[src/rtl/aud_cfg_writer_pkg.sv]
// aud_pkg: shared widths, command record, FSM state type and register addresses
package aud_pkg;
   localparam int AUD_ADDR_W = 4;
   localparam int AUD_DATA_W = 7;
   localparam logic [AUD_ADDR_W-1:0] AUD_REG_8 = 4'd8;
   localparam logic [AUD_ADDR_W-1:0] AUD_REG_9 = 4'd9;
   typedef enum logic [1:0] {IDLE, SEND, RESP} aud_wr_state_t;
   typedef struct packed {
      logic [AUD_ADDR_W-1:0] addr;
      logic [AUD_DATA_W-1:0] data;
   } aud_cmd_t;
endpackage

[src/rtl/aud_cfg_writer_if.sv]
// aud_cfg_writer_if: local command port plus the controller write channel
interface aud_cfg_writer_if;
   import aud_pkg::*;
   logic cmd_valid, cmd_ready;
   logic [AUD_ADDR_W-1:0] cmd_addr, AWADDR;
   logic [AUD_DATA_W-1:0] cmd_data, WDATA;
   logic AWVALID, AWREADY, WVALID, WREADY, BVALID, BREADY;
   modport master (
      input  cmd_valid, cmd_addr, cmd_data, AWREADY, WREADY, BVALID,
      output cmd_ready, AWADDR, AWVALID, WDATA, WVALID, BREADY
   );
   modport slave (
      output cmd_valid, cmd_addr, cmd_data, AWREADY, WREADY, BVALID,
      input  cmd_ready, AWADDR, AWVALID, WDATA, WVALID, BREADY
   );
endinterface

[src/rtl/aud_cfg_writer_cmd_fifo.sv]
// aud_cmd_fifo: synchronous command FIFO with wrap bit on the pointers for full/empty
module aud_cmd_fifo import aud_pkg::*; #(
   parameter int DEPTH = 4
) (
   input  logic                    clk,
   input  logic                    rst,
   input  logic                    push_i,
   input  logic                    pop_i,
   input  aud_cmd_t                din_i,
   output aud_cmd_t                dout_o,
   output logic                    full_o,
   output logic                    empty_o,
   output logic [$clog2(DEPTH):0]  level_o
);
   localparam int AW = $clog2(DEPTH);
   aud_cmd_t mem_q [DEPTH];
   logic [AW:0] wr_q, rd_q;
   assign level_o = wr_q - rd_q;
   // level never exceeds DEPTH, so its top bit alone means full
   assign full_o  = level_o[AW];
   assign empty_o = level_o == '0;
   assign dout_o  = mem_q[rd_q[AW-1:0]];
   always_ff @(posedge clk or posedge rst) begin
      if (rst) begin
         wr_q <= '0;
         rd_q <= '0;
      end else begin
         if (push_i) wr_q <= wr_q + 1'b1;
         if (pop_i) rd_q <= rd_q + 1'b1;
      end
   end
   always_ff @(posedge clk) begin
      if (push_i) mem_q[wr_q[AW-1:0]] <= din_i;
   end
endmodule

[src/rtl/aud_cfg_writer.sv]
// aud_cfg_writer: buffers register-write commands and issues each as one AW/W/B write
module aud_cfg_writer import aud_pkg::*; #(
   parameter int DEPTH   = 4,
   parameter int TIMEOUT = 255
) (
   input  logic                    ACLK,
   input  logic                    ARESET,
   aud_cfg_writer_if.master        bus,
   input  logic                    clr_err,
   output logic                    busy,
   output logic [$clog2(DEPTH):0]  fifo_level,
   output logic [7:0]              wr_done_cnt,
   output logic                    err_timeout
);
   aud_wr_state_t state_q, state_d;
   aud_cmd_t cmd_in, head;
   logic full, empty, push, pop, b_hs, aw_ok, w_ok, both, tmo_evt;
   logic awvalid_q, awvalid_d, wvalid_q, wvalid_d, bready_q, bready_d;
   logic aw_done_q, aw_done_d, w_done_q, w_done_d, err_q, err_d;
   logic [AUD_ADDR_W-1:0] awaddr_q, awaddr_d;
   logic [AUD_DATA_W-1:0] wdata_q, wdata_d;
   logic [15:0] tmo_q, tmo_d;
   logic [7:0] done_q, done_d;
   assign cmd_in = {bus.cmd_addr, bus.cmd_data};
   assign push   = bus.cmd_valid && !full;
   assign b_hs   = state_q == RESP && bus.BVALID;
   // a completing response pops the next command straight into SEND
   assign pop    = !empty && (state_q == IDLE || b_hs);
   aud_cmd_fifo #(.DEPTH(DEPTH)) u_fifo (
      .clk(ACLK), .rst(ARESET), .push_i(push), .pop_i(pop), .din_i(cmd_in),
      .dout_o(head), .full_o(full), .empty_o(empty), .level_o(fifo_level)
   );
   always_comb begin
      aw_ok     = aw_done_q || (awvalid_q && bus.AWREADY);
      w_ok      = w_done_q || (wvalid_q && bus.WREADY);
      both      = state_q == SEND && aw_ok && w_ok;
      tmo_evt   = state_q == RESP && !bus.BVALID && tmo_q == 16'(TIMEOUT - 1);
      state_d   = pop ? SEND : both ? RESP : b_hs ? IDLE : state_q;
      awvalid_d = pop || (awvalid_q && !bus.AWREADY);
      wvalid_d  = pop || (wvalid_q && !bus.WREADY);
      aw_done_d = state_q == SEND && aw_ok && !both;
      w_done_d  = state_q == SEND && w_ok && !both;
      bready_d  = both || (bready_q && !b_hs);
      awaddr_d  = pop ? head.addr : awaddr_q;
      wdata_d   = pop ? head.data : wdata_q;
      tmo_d     = state_q != RESP ? '0 : tmo_q == 16'(TIMEOUT) ? tmo_q : tmo_q + 16'd1;
      done_d    = done_q + {7'd0, b_hs};
      err_d     = tmo_evt || (err_q && !clr_err);
   end
   always_ff @(posedge ACLK or posedge ARESET) begin
      if (ARESET) begin
         state_q   <= IDLE;
         awvalid_q <= 1'b0;
         wvalid_q  <= 1'b0;
         bready_q  <= 1'b0;
         aw_done_q <= 1'b0;
         w_done_q  <= 1'b0;
         err_q     <= 1'b0;
         awaddr_q  <= '0;
         wdata_q   <= '0;
         tmo_q     <= '0;
         done_q    <= '0;
      end else begin
         state_q   <= state_d;
         awvalid_q <= awvalid_d;
         wvalid_q  <= wvalid_d;
         bready_q  <= bready_d;
         aw_done_q <= aw_done_d;
         w_done_q  <= w_done_d;
         err_q     <= err_d;
         awaddr_q  <= awaddr_d;
         wdata_q   <= wdata_d;
         tmo_q     <= tmo_d;
         done_q    <= done_d;
      end
   end
   assign bus.cmd_ready = !full;
   assign bus.AWADDR    = awaddr_q;
   assign bus.AWVALID   = awvalid_q;
   assign bus.WDATA     = wdata_q;
   assign bus.WVALID    = wvalid_q;
   assign bus.BREADY    = bready_q;
   assign busy          = state_q != IDLE || !empty;
   assign wr_done_cnt   = done_q;
   assign err_timeout   = err_q;
endmodule

[src/flat_wrapper.sv]
// flat-port wrapper written by rule: the top's interface ports become plain ports
module aud_cfg_writer_flat import aud_pkg::*;
#(
   parameter int DEPTH   = 4,
   parameter int TIMEOUT = 255
)
  (ACLK, ARESET, clr_err, busy, fifo_level, wr_done_cnt, err_timeout, bus_cmd_valid, bus_cmd_addr, bus_cmd_data, bus_AWREADY, bus_WREADY, bus_BVALID, bus_cmd_ready, bus_AWADDR, bus_AWVALID, bus_WDATA, bus_WVALID, bus_BREADY);
  aud_cfg_writer_if bus_i ();
  input  logic ACLK;
  input  logic ARESET;
  input  logic clr_err;
  output logic busy;
  output logic [$clog2(DEPTH):0] fifo_level;
  output logic [7:0] wr_done_cnt;
  output logic err_timeout;
  input wire logic [$bits(bus_i.cmd_valid)-1:0] bus_cmd_valid;
  input wire logic [$bits(bus_i.cmd_addr)-1:0] bus_cmd_addr;
  input wire logic [$bits(bus_i.cmd_data)-1:0] bus_cmd_data;
  input wire logic [$bits(bus_i.AWREADY)-1:0] bus_AWREADY;
  input wire logic [$bits(bus_i.WREADY)-1:0] bus_WREADY;
  input wire logic [$bits(bus_i.BVALID)-1:0] bus_BVALID;
  output wire logic [$bits(bus_i.cmd_ready)-1:0] bus_cmd_ready;
  output wire logic [$bits(bus_i.AWADDR)-1:0] bus_AWADDR;
  output wire logic [$bits(bus_i.AWVALID)-1:0] bus_AWVALID;
  output wire logic [$bits(bus_i.WDATA)-1:0] bus_WDATA;
  output wire logic [$bits(bus_i.WVALID)-1:0] bus_WVALID;
  output wire logic [$bits(bus_i.BREADY)-1:0] bus_BREADY;
  assign bus_i.cmd_valid = bus_cmd_valid;
  assign bus_i.cmd_addr = bus_cmd_addr;
  assign bus_i.cmd_data = bus_cmd_data;
  assign bus_i.AWREADY = bus_AWREADY;
  assign bus_i.WREADY = bus_WREADY;
  assign bus_i.BVALID = bus_BVALID;
  assign bus_cmd_ready = bus_i.cmd_ready;
  assign bus_AWADDR = bus_i.AWADDR;
  assign bus_AWVALID = bus_i.AWVALID;
  assign bus_WDATA = bus_i.WDATA;
  assign bus_WVALID = bus_i.WVALID;
  assign bus_BREADY = bus_i.BREADY;
  aud_cfg_writer #(.DEPTH(DEPTH), .TIMEOUT(TIMEOUT)) u_core (.ACLK(ACLK), .ARESET(ARESET), .bus(bus_i), .clr_err(clr_err), .busy(busy), .fifo_level(fifo_level), .wr_done_cnt(wr_done_cnt), .err_timeout(err_timeout));
endmodule
[config.mk]
export PLATFORM = asap7
export DESIGN_NAME = aud_cfg_writer_flat
export DESIGN_NICKNAME = d
export VERILOG_FILES = /design/src/rtl/aud_cfg_writer_pkg.sv /design/src/rtl/aud_cfg_writer_if.sv /design/src/rtl/aud_cfg_writer_cmd_fifo.sv /design/src/rtl/aud_cfg_writer.sv /design/src/flat_wrapper.sv
export SDC_FILE = /design/constraint.sdc
export NUM_CORES = 1
export LEC_CHECK = 0
export ABC_AREA = 1
export BUFFER_PORTS_ARGS = -buffer_cell BUFx2_ASAP7_75t_R
export CORE_MARGIN = 2.5
export CORE_UTILIZATION = 50
export CORNER = BC
export DETAILED_ROUTE_END_ITERATION = 7
export PLACE_DENSITY = 0.77
export SLEW_MARGIN = 20
export SYNTH_ARGS = -nofsm -noshare
export SYNTH_HDL_FRONTEND = slang
export SYNTH_SLANG_ARGS = --single-unit
[constraint.sdc]
# times in ps, capacitances in fF
create_clock -name ACLK -period 560 [get_ports ACLK]
set_input_delay 112 -clock ACLK [delete_from_list [all_inputs] [get_ports ACLK]]
set_output_delay 112 -clock ACLK [all_outputs]
set_load 5 [all_outputs]
==> results.py, run 1 <==
metrics = {
    "job": {
        "max_cap_viol_count": 0,
    },
    "drt": {
        "m2_length_microns": 518,
        "antenna_left": 0,
        "drcViolationCount": 0,
        "drtIter0Drc": 73,
        "drtPass1Iterations": 4,
        "post_drt_wl_per_cell_microns": 1.77,
        "route.m3.wl_microns": 589,
        "finalWirelength_mm": 1.25,
        "dr_wl_m4_microns": 101,
        "drt-vias-per-instance": 6.21,
        "num_vias": 4394,
    },
    "sta": {
        "rsz0062_at_grt": "false",
        "holdWs_ps": 38.9,
        "setup_viol": 0,
        "slew_headroom_pct": 42.7,
        "max_freq_mhz": 2120,
        "tightest_slew_ps": 183,
        "hold_viol_final": 0,
        "fin_setup_tns_ps": 0,
        "finClkSkew_ps": 3.70,
        "post-route-period-util_pct": 84.2,
        "final-max-slew-violation-count": 0,
        "fin_crit_ps": 472,
    },
    "worst_setup_path": {
        "path_buf_inv": 2,
        "arrival_ps": 360,
        "cp-end-kind": "output pin",
        "cp_slowest_cell": "DFFASRHQNx1",
        "crit_chain": "INVx1 -> NAND2x1 -> FAx1 -> XOR2x2 -> XOR2x2 -> NAND2x2 -> OR3x1 -> BUFx2",
        "criticalPathCategory": "register to output pin",
        "reg2reg_depth": 9,
        "path_common_cell": "XOR2x2",
        "required_ps": 448,
        "start_kind": "register",
        "cp.depth": 8,
        "critPathMaxFanout": 16,
        "max_stage_delay_ps": 82,
        "critical-path-top-delay-family": "flip-flops",
    },
    "yosys": {
        "ys_seq_area_share_pct": 44.1,
        "ys_ff_latch": 93,
        "ys_types": 29,
        "netlist_instances": 536,
        "avgSynthCellArea_sq_um": 0.133,
        "yosysWarnings": 1,
        "syn-cell-area_sq_um": 71.3,
    },
    "clocking": {
        "root_buffer": "BUFx4",
        "clk_pin_slew_ps": 20,
        "h-tree-depth": 3,
        "clock_path_buffers": 2,
        "clock_latency_ps": 50,
        "clock-sinks": 93,
        "cts_resized": 0,
        "hold_buffers": 0,
        "cts_setup_buffers": 0,
        "cts_tree": "built",
        "numCtsBuffers": 9,
    },
    "finish": {
        "final_common_cell": "INVx1",
        "n_antenna_cell": 0,
        "layout_common_cells": "INVx1, NOR2x1, DFFASRHQNx1, TIEHIx1",
        "drive_gt1_share_pct": 19.0,
        "final_core_util_pct": 57.3,
        "fin_cells": 708,
        "syn_to_final_growth_pct": 11.0,
        "nNetsFinal": 636,
    },
    "global_route": {
        "grt_pass1_wl_mm": 2.00,
        "grt_max_degree": 50,
        "grt-ovfl-total": 0,
        "grt_usage_pct": 5.42,
        "grt_pass1_vias": 4106,
    },
    "die": {
        "fp.dieW_microns": 16.9,
        "initial_core_util_pct": 51.7,
        "pin_count": 46,
        "die_height_microns": 16.9,
        "rows": 43,
        "dieArea_sq_um": 287,
        "core_sq_um": 138,
    },
    "hold_path": {
        "hold_depth": 1,
        "hp-class": "register to register",
    },
    "place": {
        "dp_cells": 692,
        "hpwl_microns": 914,
        "io_buffers": 45,
        "place.gp.congestion": 0.548,
    },
    "power": {
        "power_per_cell_area_mw_per_mm2": 16700,
        "p_leak_nw": 39.9,
        "irDropWorstVdd_mv": 5.35,
    },
    "outcome": {
        "status": "finished, final reports clean",
    },
}
==> cells by family after synthesis <==
| logic type | count (synthesis) | share of synthesized area [%] |
|---|---|---|
| DFF | 93 | 44.1 |
| and+or+nand+nor | 176 | 22.4 |
| other | 1 | 0.0614 |
| buffers and inverters | 122 | 9.31 |
| adders and majority gates | 1 | 0.286 |
| xor gates and xnor gates | 26 | 5.89 |
| AOI/OAI and AO/OA | 117 | 17.9 |
==> routing by layer <==
metal	up-vias	part of all wire, %	global-route usage (%)
M2	2428	41	12.7
M7	-	0	0
M6	0	0	0
M3	172	47	10.1
M1	1759	-	-
M4	35	8.1	1.77
M5	0	3.2	1.94
==> where the power goes <==
group	switching (mW)	internal, mW
logic	0.425	0.277
registers	0.0576	0.382
clock network	0.0841	0.0941
==> per-stage QoR <==
step / cell area, sq um / setup slack [ps] / power (mW)
global route: 79.1 / 72.5 / 1.37
global placement: 77.0 / 145 / 1.15
floorplan: 73.4 / 189 / 1.08
CTS: 79.1 / 86.1 / 1.33
finish: 79.1 / 88.4 / 1.32
detailed placement: 77.0 / 142 / 1.15
==> area by class of cell <==
class / count / area (sq um)
repair buffers: 47 / 3.46
clock inverters: 1 / 0.102
well taps: 86 / 2.51
clock buffers: 15 / 2.04
inverters: 97 / 4.26
flip-flops and latches: 93 / 31.4
tie cells: 49 / 2.14
multi-input cells: 320 / 33.2
fillers: 701 / 58.8
==> worst paths after layout <==
kind / endpoint / start / slack (ps)
min in group asynchronous: u_core.wr_done_cnt[4] / ARESET / 90
hold / removal: u_core.bus.WVALID / u_core.bus.WVALID / 39
hold reg to reg: u_core.bus.WVALID / u_core.bus.WVALID / 39
setup / recovery: busy / u_core.u_fifo.rd_q[0] / 88
setup reg to reg: u_core.u_fifo.mem_q[2][4] / u_core.u_fifo.rd_q[0] / 163
max in group asynchronous: u_core.bus.WDATA[2] / ARESET / 433
==> registers in the layout, indices dropped and copies added (netlist names) <==
signal,flops
u_core.aw_done_q,1
u_core.bus.AWADDR,4
u_core.bus.AWVALID,1
u_core.bus.BREADY,1
u_core.bus.WDATA,7
u_core.bus.WVALID,1
u_core.err_timeout,1
u_core.state_q,2
u_core.tmo_q,16
u_core.u_fifo.mem_q,44
u_core.u_fifo.rd_q,3
u_core.u_fifo.wr_q,3
u_core.w_done_q,1
u_core.wr_done_cnt,8
==> synth_stat cells <==
library cell / n / area, sq um
OAI21x1: 29 / 3.38
BUFx4f: 1 / 0.117
BUFx6f: 6 / 0.875
BUFx2: 13 / 0.948
INVx1: 96 / 4.20
BUFx3: 5 / 0.437
AOI21x1: 26 / 3.03
TIEHIx1: 1 / 0.0437
NOR2x2: 1 / 0.146
OA21x2: 15 / 1.53
XNOR2x2: 4 / 0.642
OR4x1: 2 / 0.204
AOI211x1: 1 / 0.175
DFFASRHQNx1: 49 / 18.6
OR3x1: 2 / 0.175
AND4x1: 3 / 0.306
NAND3x1: 4 / 0.642
AND2x2: 11 / 0.962
DFFHQNx1: 44 / 12.8
NAND2x2: 3 / 0.437
NOR2x1: 85 / 7.44
AND3x1: 19 / 1.66
XOR2x1: 2 / 0.350
XOR2x2: 20 / 3.21
INVx2: 1 / 0.0583
AOI22x1: 11 / 1.60
NAND2x1: 46 / 4.02
AO21x1: 35 / 3.06
FAx1: 1 / 0.204
No activity file was read; power rests on OpenSTA's default activity.
==> inputs of run 2 (changes only) <==
==> constraint.sdc (replaced) <==
# times in ps, capacitances in fF
create_clock -name ACLK -period 450 [get_ports ACLK]
set_input_delay 90 -clock ACLK [delete_from_list [all_inputs] [get_ports ACLK]]
set_output_delay 90 -clock ACLK [all_outputs]
set_load 5 [all_outputs]
==> run 2 against run 1 <==
Combinational power increased by 26%. Clock skew increased by 0.058 ps. Die area unchanged. Critical path depth increased by 1. Hold slack got worse by 0.45 ps. Clock power increased by 7%. Utilization decreased by 0.16 points. First-iteration DRC count increased by 29%. Critical endpoint unchanged. Largest cell class unchanged.
==> results.py, run 2 (synthesis gave the netlist of run 1 again) <==
metrics = {
    "outcome": {
        "status": "finished, final reports clean",
    },
    "drt": {
        "finalWirelength_mm": 1.27,
        "post_drt_wl_per_cell_microns": 1.79,
        "drtIter0Drc": 94,
        "num_vias": 4406,
        "antenna_left": 0,
        "drcViolationCount": 0,
        "drt-vias-per-instance": 6.21,
        "drtPass1Iterations": 3,
    },
    "place": {
        "placed_cell_area_sq_um": 77.1,
        "io_buffers": 45,
        "hpwl_microns": 947,
        "place.gp.congestion": 0.554,
        "dp_cells": 694,
        "place_ws_ps": 86.4,
    },
    "global_route": {
        "use_m4_pct": 1.99,
        "grt-ovfl-total": 0,
        "top_usage_layer": "M2",
        "grtUsagem2_pct": 12.9,
        "grt_pass1_vias": 4004,
        "grt_max_degree": 31,
        "grt_pass1_wl_mm": 2.00,
        "grt_usage_pct": 5.46,
        "use_m3_pct": 10.2,
    },
    "power": {
        "irDropWorstVdd_mv": 6.66,
        "p_leak_nw": 39.6,
        "fin_total_pwr_mw": 1.62,
        "power_per_cell_area_mw_per_mm2": 20500,
    },
    "finish": {
        "fill_cells": 704,
        "syn_to_final_growth_pct": 10.7,
        "largest_reg_flops": 44,
        "final_core_util_pct": 57.2,
        "n_antenna_cell": 0,
        "final_area_sq_um": 78.9,
        "final_common_cell": "INVx1",
        "regArea_sq_um": 31.4,
        "fin_cells": 710,
        "multiInputGateArea_sq_um": 33.2,
        "layout_common_cells": "INVx1, NOR2x1, DFFASRHQNx1, TIEHIx1",
        "nNetsFinal": 638,
        "drive_gt1_share_pct": 19.2,
    },
    "clocking": {
        "cts_resized": 0,
        "clock_path_buffers": 2,
        "cts_tree": "built",
        "cts_setup_buffers": 0,
        "root_buffer": "BUFx4",
        "h-tree-depth": 3,
        "hold_buffers": 0,
        "clk_pin_slew_ps": 21,
        "numCtsBuffers": 9,
        "clock-sinks": 93,
        "clock_latency_ps": 49,
    },
    "sta": {
        "fin_ws_ps": 30.4,
        "rsz0062_at_grt": "false",
        "hold_viol_final": 0,
        "finClkSkew_ps": 3.76,
        "slew_headroom_pct": 43.5,
        "max_freq_mhz": 2380,
        "setup_viol": 0,
        "tightest_slew_ps": 181,
        "fin_crit_ps": 420,
        "holdWs_ps": 38.4,
        "final-max-slew-violation-count": 0,
        "fin_setup_tns_ps": 0,
        "post-route-period-util_pct": 93.2,
    },
    "die": {
        "core_sq_um": 138,
        "rows": 43,
        "initial_core_util_pct": 51.7,
        "pin_count": 46,
        "die_height_microns": 16.9,
        "fp.dieW_microns": 16.9,
        "dieArea_sq_um": 287,
    },
    "worst_setup_path": {
        "cp-end-kind": "output pin",
        "start_kind": "register",
        "path_common_cell": "XOR2x2",
        "critPathMaxFanout": 16,
        "reg2reg_depth": 9,
        "arrival_ps": 330,
        "required_ps": 360,
        "crit_chain": "BUFx3 -> INVx1 -> NAND2x1 -> FAx1 -> XOR2x2 -> XOR2x2 -> NAND2x2 -> OR3x1 -> BUFx2",
        "max_stage_delay_ps": 41,
        "cp_slowest_cell": "DFFASRHQNx1",
        "criticalPathCategory": "register to output pin",
    },
    "hold_path": {
        "hold_depth": 1,
        "hp-class": "register to register",
    },
    "job": {
        "max_cap_viol_count": 0,
    },
}
[run 2: layer usage]
metal	share of wire, %	up-vias	wire length (microns)
M1	-	1764	-
M2	41	2423	518
M3	47	183	597
M4	9.7	36	123
M5	2.7	0	34
M6	0	0	0
M7	0	-	0
[run 2: worst max-delay path: cells and delay by family, from the launching register on]
| kind | cells | cell delay, ps |
|---|---|---|
| adders and majority gates | 1 | 38 |
| and+or+nand+nor | 3 | 46 |
| DFF | 1 | 41 |
| buffers and inverters | 3 | 85 |
| xor gates and xnor gates | 2 | 65 |
[run 2: layout make-up]
| class | count | share of cell area, % |
|---|---|---|
| multi-input cells | 320 | 42.1 |
| clock inverters | 4 | 0.444 |
| well taps | 86 | 3.18 |
| inverters | 97 | 5.40 |
| tie cells | 49 | 2.72 |
| clock buffers | 12 | 1.77 |
| flip-flops and latches | 93 | 39.8 |
| repair buffers | 49 | 4.60 |
[run 2: final timing paths]
kind                                       startpoint               endpoint  slack, ps
worst max-delay path            u_core.u_fifo.rd_q[0]                   busy         30
worst min-delay path                u_core.bus.WVALID      u_core.bus.WVALID         38
worst max register to register  u_core.u_fifo.rd_q[0]  u_core.u_fifo.wr_q[2]         89
worst min register to register      u_core.bus.WVALID      u_core.bus.WVALID         38
max in group asynchronous                      ARESET  u_core.u_fifo.wr_q[0]        292
min in group asynchronous                      ARESET   u_core.bus.AWADDR[2]         82
[run 2: where the power goes]
group	internal, mW	switching, mW
clock network	0.0813	0.109
registers	0.475	0.0644
logic	0.348	0.540
==> inputs of run 3 (changes only) <==
--- a/config.mk
+++ b/config.mk
@@ -12,6 +12,7 @@
 export CORNER = BC
 export DETAILED_ROUTE_END_ITERATION = 7
 export PLACE_DENSITY = 0.77
+export RECOVER_POWER = 25
 export SLEW_MARGIN = 20
 export SYNTH_ARGS = -nofsm -noshare
 export SYNTH_HDL_FRONTEND = slang
==> run 3 against run 2 <==
Critical path depth is the same. Critical path type unchanged. Cell count stayed put. Register-to-register slack hardly changed. Global-route usage unchanged. Clock power is essentially flat. Sequential share of layout area hardly changed. First-iteration DRC count is the same. Utilization about the same.
==> results.py, run 3 (synthesis gave the netlist of run 1 again) <==
metrics = {
    "outcome": {
        "status": "finished, final reports clean",
    },
    "hold_path": {
        "hp-class": "register to register",
        "hold_depth": 1,
    },
    "sta": {
        "setup_viol": 0,
        "fin_crit_ps": 420,
        "holdWs_ps": 38.4,
        "tightest_slew_ps": 179,
        "final-max-slew-violation-count": 0,
        "hold_viol_final": 0,
        "fin_ws_ps": 30.4,
        "fin_setup_tns_ps": 0,
        "max_freq_mhz": 2380,
        "post-route-period-util_pct": 93.2,
        "slew_headroom_pct": 44.1,
        "finClkSkew_ps": 3.76,
        "rsz0062_at_grt": "false",
    },
    "place": {
        "place.gp.congestion": 0.554,
        "placed_cell_area_sq_um": 77.1,
        "io_buffers": 45,
        "place_ws_ps": 86.4,
        "dp_cells": 694,
        "hpwl_microns": 947,
    },
    "power": {
        "fin_total_pwr_mw": 1.62,
        "p_leak_nw": 39.6,
        "power_per_cell_area_mw_per_mm2": 20500,
        "irDropWorstVdd_mv": 6.66,
    },
    "worst_setup_path": {
        "critical-path-top-delay-family": "buffers and inverters",
        "max_stage_delay_ps": 41,
        "start_kind": "register",
        "path_buf_inv": 3,
        "path_common_cell": "XOR2x2",
        "crit_chain": "BUFx3 -> INVx1 -> NAND2x1 -> FAx1 -> XOR2x2 -> XOR2x2 -> NAND2x2 -> OR3x1 -> BUFx2",
        "cp-end-kind": "output pin",
        "cp.depth": 9,
        "criticalPathCategory": "register to output pin",
        "critPathMaxFanout": 16,
        "reg2reg_depth": 9,
        "cp_slowest_cell": "DFFASRHQNx1",
        "required_ps": 360,
        "arrival_ps": 330,
    },
    "clocking": {
        "clock_latency_ps": 49,
        "hold_buffers": 0,
        "clock-sinks": 93,
        "clk_pin_slew_ps": 21,
        "clock_path_buffers": 2,
        "cts_tree": "built",
        "cts_resized": 0,
        "numCtsBuffers": 9,
        "cts_setup_buffers": 0,
        "h-tree-depth": 3,
        "root_buffer": "BUFx4",
    },
    "drt": {
        "finalWirelength_mm": 1.27,
        "antenna_left": 0,
        "drt-vias-per-instance": 6.20,
        "drcViolationCount": 0,
        "num_vias": 4402,
        "post_drt_wl_per_cell_microns": 1.79,
        "drtIter0Drc": 94,
        "drtPass1Iterations": 3,
    },
    "global_route": {
        "grt_pass1_vias": 4004,
        "grt_usage_pct": 5.46,
        "grt-ovfl-total": 0,
        "grt_max_degree": 31,
        "grt_pass1_wl_mm": 2.00,
    },
    "finish": {
        "drive_gt1_share_pct": 19.2,
        "largest_reg_flops": 44,
        "nNetsFinal": 638,
        "layout_common_cells": "INVx1, NOR2x1, DFFASRHQNx1, TIEHIx1, BUFx2",
        "n_antenna_cell": 0,
        "fin_cells": 710,
        "syn_to_final_growth_pct": 10.7,
        "fill_cells": 705,
        "final_common_cell": "INVx1",
        "final_core_util_pct": 57.2,
        "final_area_sq_um": 78.9,
    },
    "job": {
        "max_cap_viol_count": 0,
    },
    "die": {
        "fp.dieW_microns": 16.9,
        "pin_count": 46,
        "die_height_microns": 16.9,
        "initial_core_util_pct": 51.7,
        "core_sq_um": 138,
        "rows": 43,
        "dieArea_sq_um": 287,
    },
}
## run 3: changes by cell type in the layout (fill, tap and decap cells not counted)
cell,delta
BUFx3,-1
BUFx2,+1
## run 3: layout make-up
class	instances	area [sq um]	share of cell area, %
multi-input cells	320	33.2	42.1
flip-flops and latches	93	31.4	39.8
inverters	97	4.26	5.40
repair buffers	49	3.62	4.58
well taps	86	2.51	3.18
tie cells	49	2.14	2.72
clock buffers	12	1.40	1.77
clock inverters	4	0.350	0.444
## run 3: routing by layer
layer / routed length (microns) / vias up / GRT usage [%]
M7: 0 / - / 0
M6: 0 / 0 / 0
M5: 34 / 0 / 1.60
M4: 123 / 36 / 1.99
M3: 596 / 183 / 10.2
M2: 518 / 2419 / 12.9
M1: - / 1764 / -
## run 3: final timing paths
check / slack [ps] / start / endpoint
worst max-delay path: 30 / u_core.u_fifo.rd_q[0] / busy
worst min-delay path: 38 / u_core.bus.WVALID / u_core.bus.WVALID
worst max register to register: 89 / u_core.u_fifo.rd_q[0] / u_core.u_fifo.wr_q[2]
worst min register to register: 38 / u_core.bus.WVALID / u_core.bus.WVALID
max in group asynchronous: 283 / ARESET / u_core.u_fifo.wr_q[0]
min in group asynchronous: 81 / ARESET / u_core.bus.AWADDR[2]
## run 3: where the power goes
part           total (mW)  internal (mW)  switching, mW
registers           0.539          0.475         0.0644
logic               0.888          0.348          0.540
clock network       0.190         0.0813          0.109
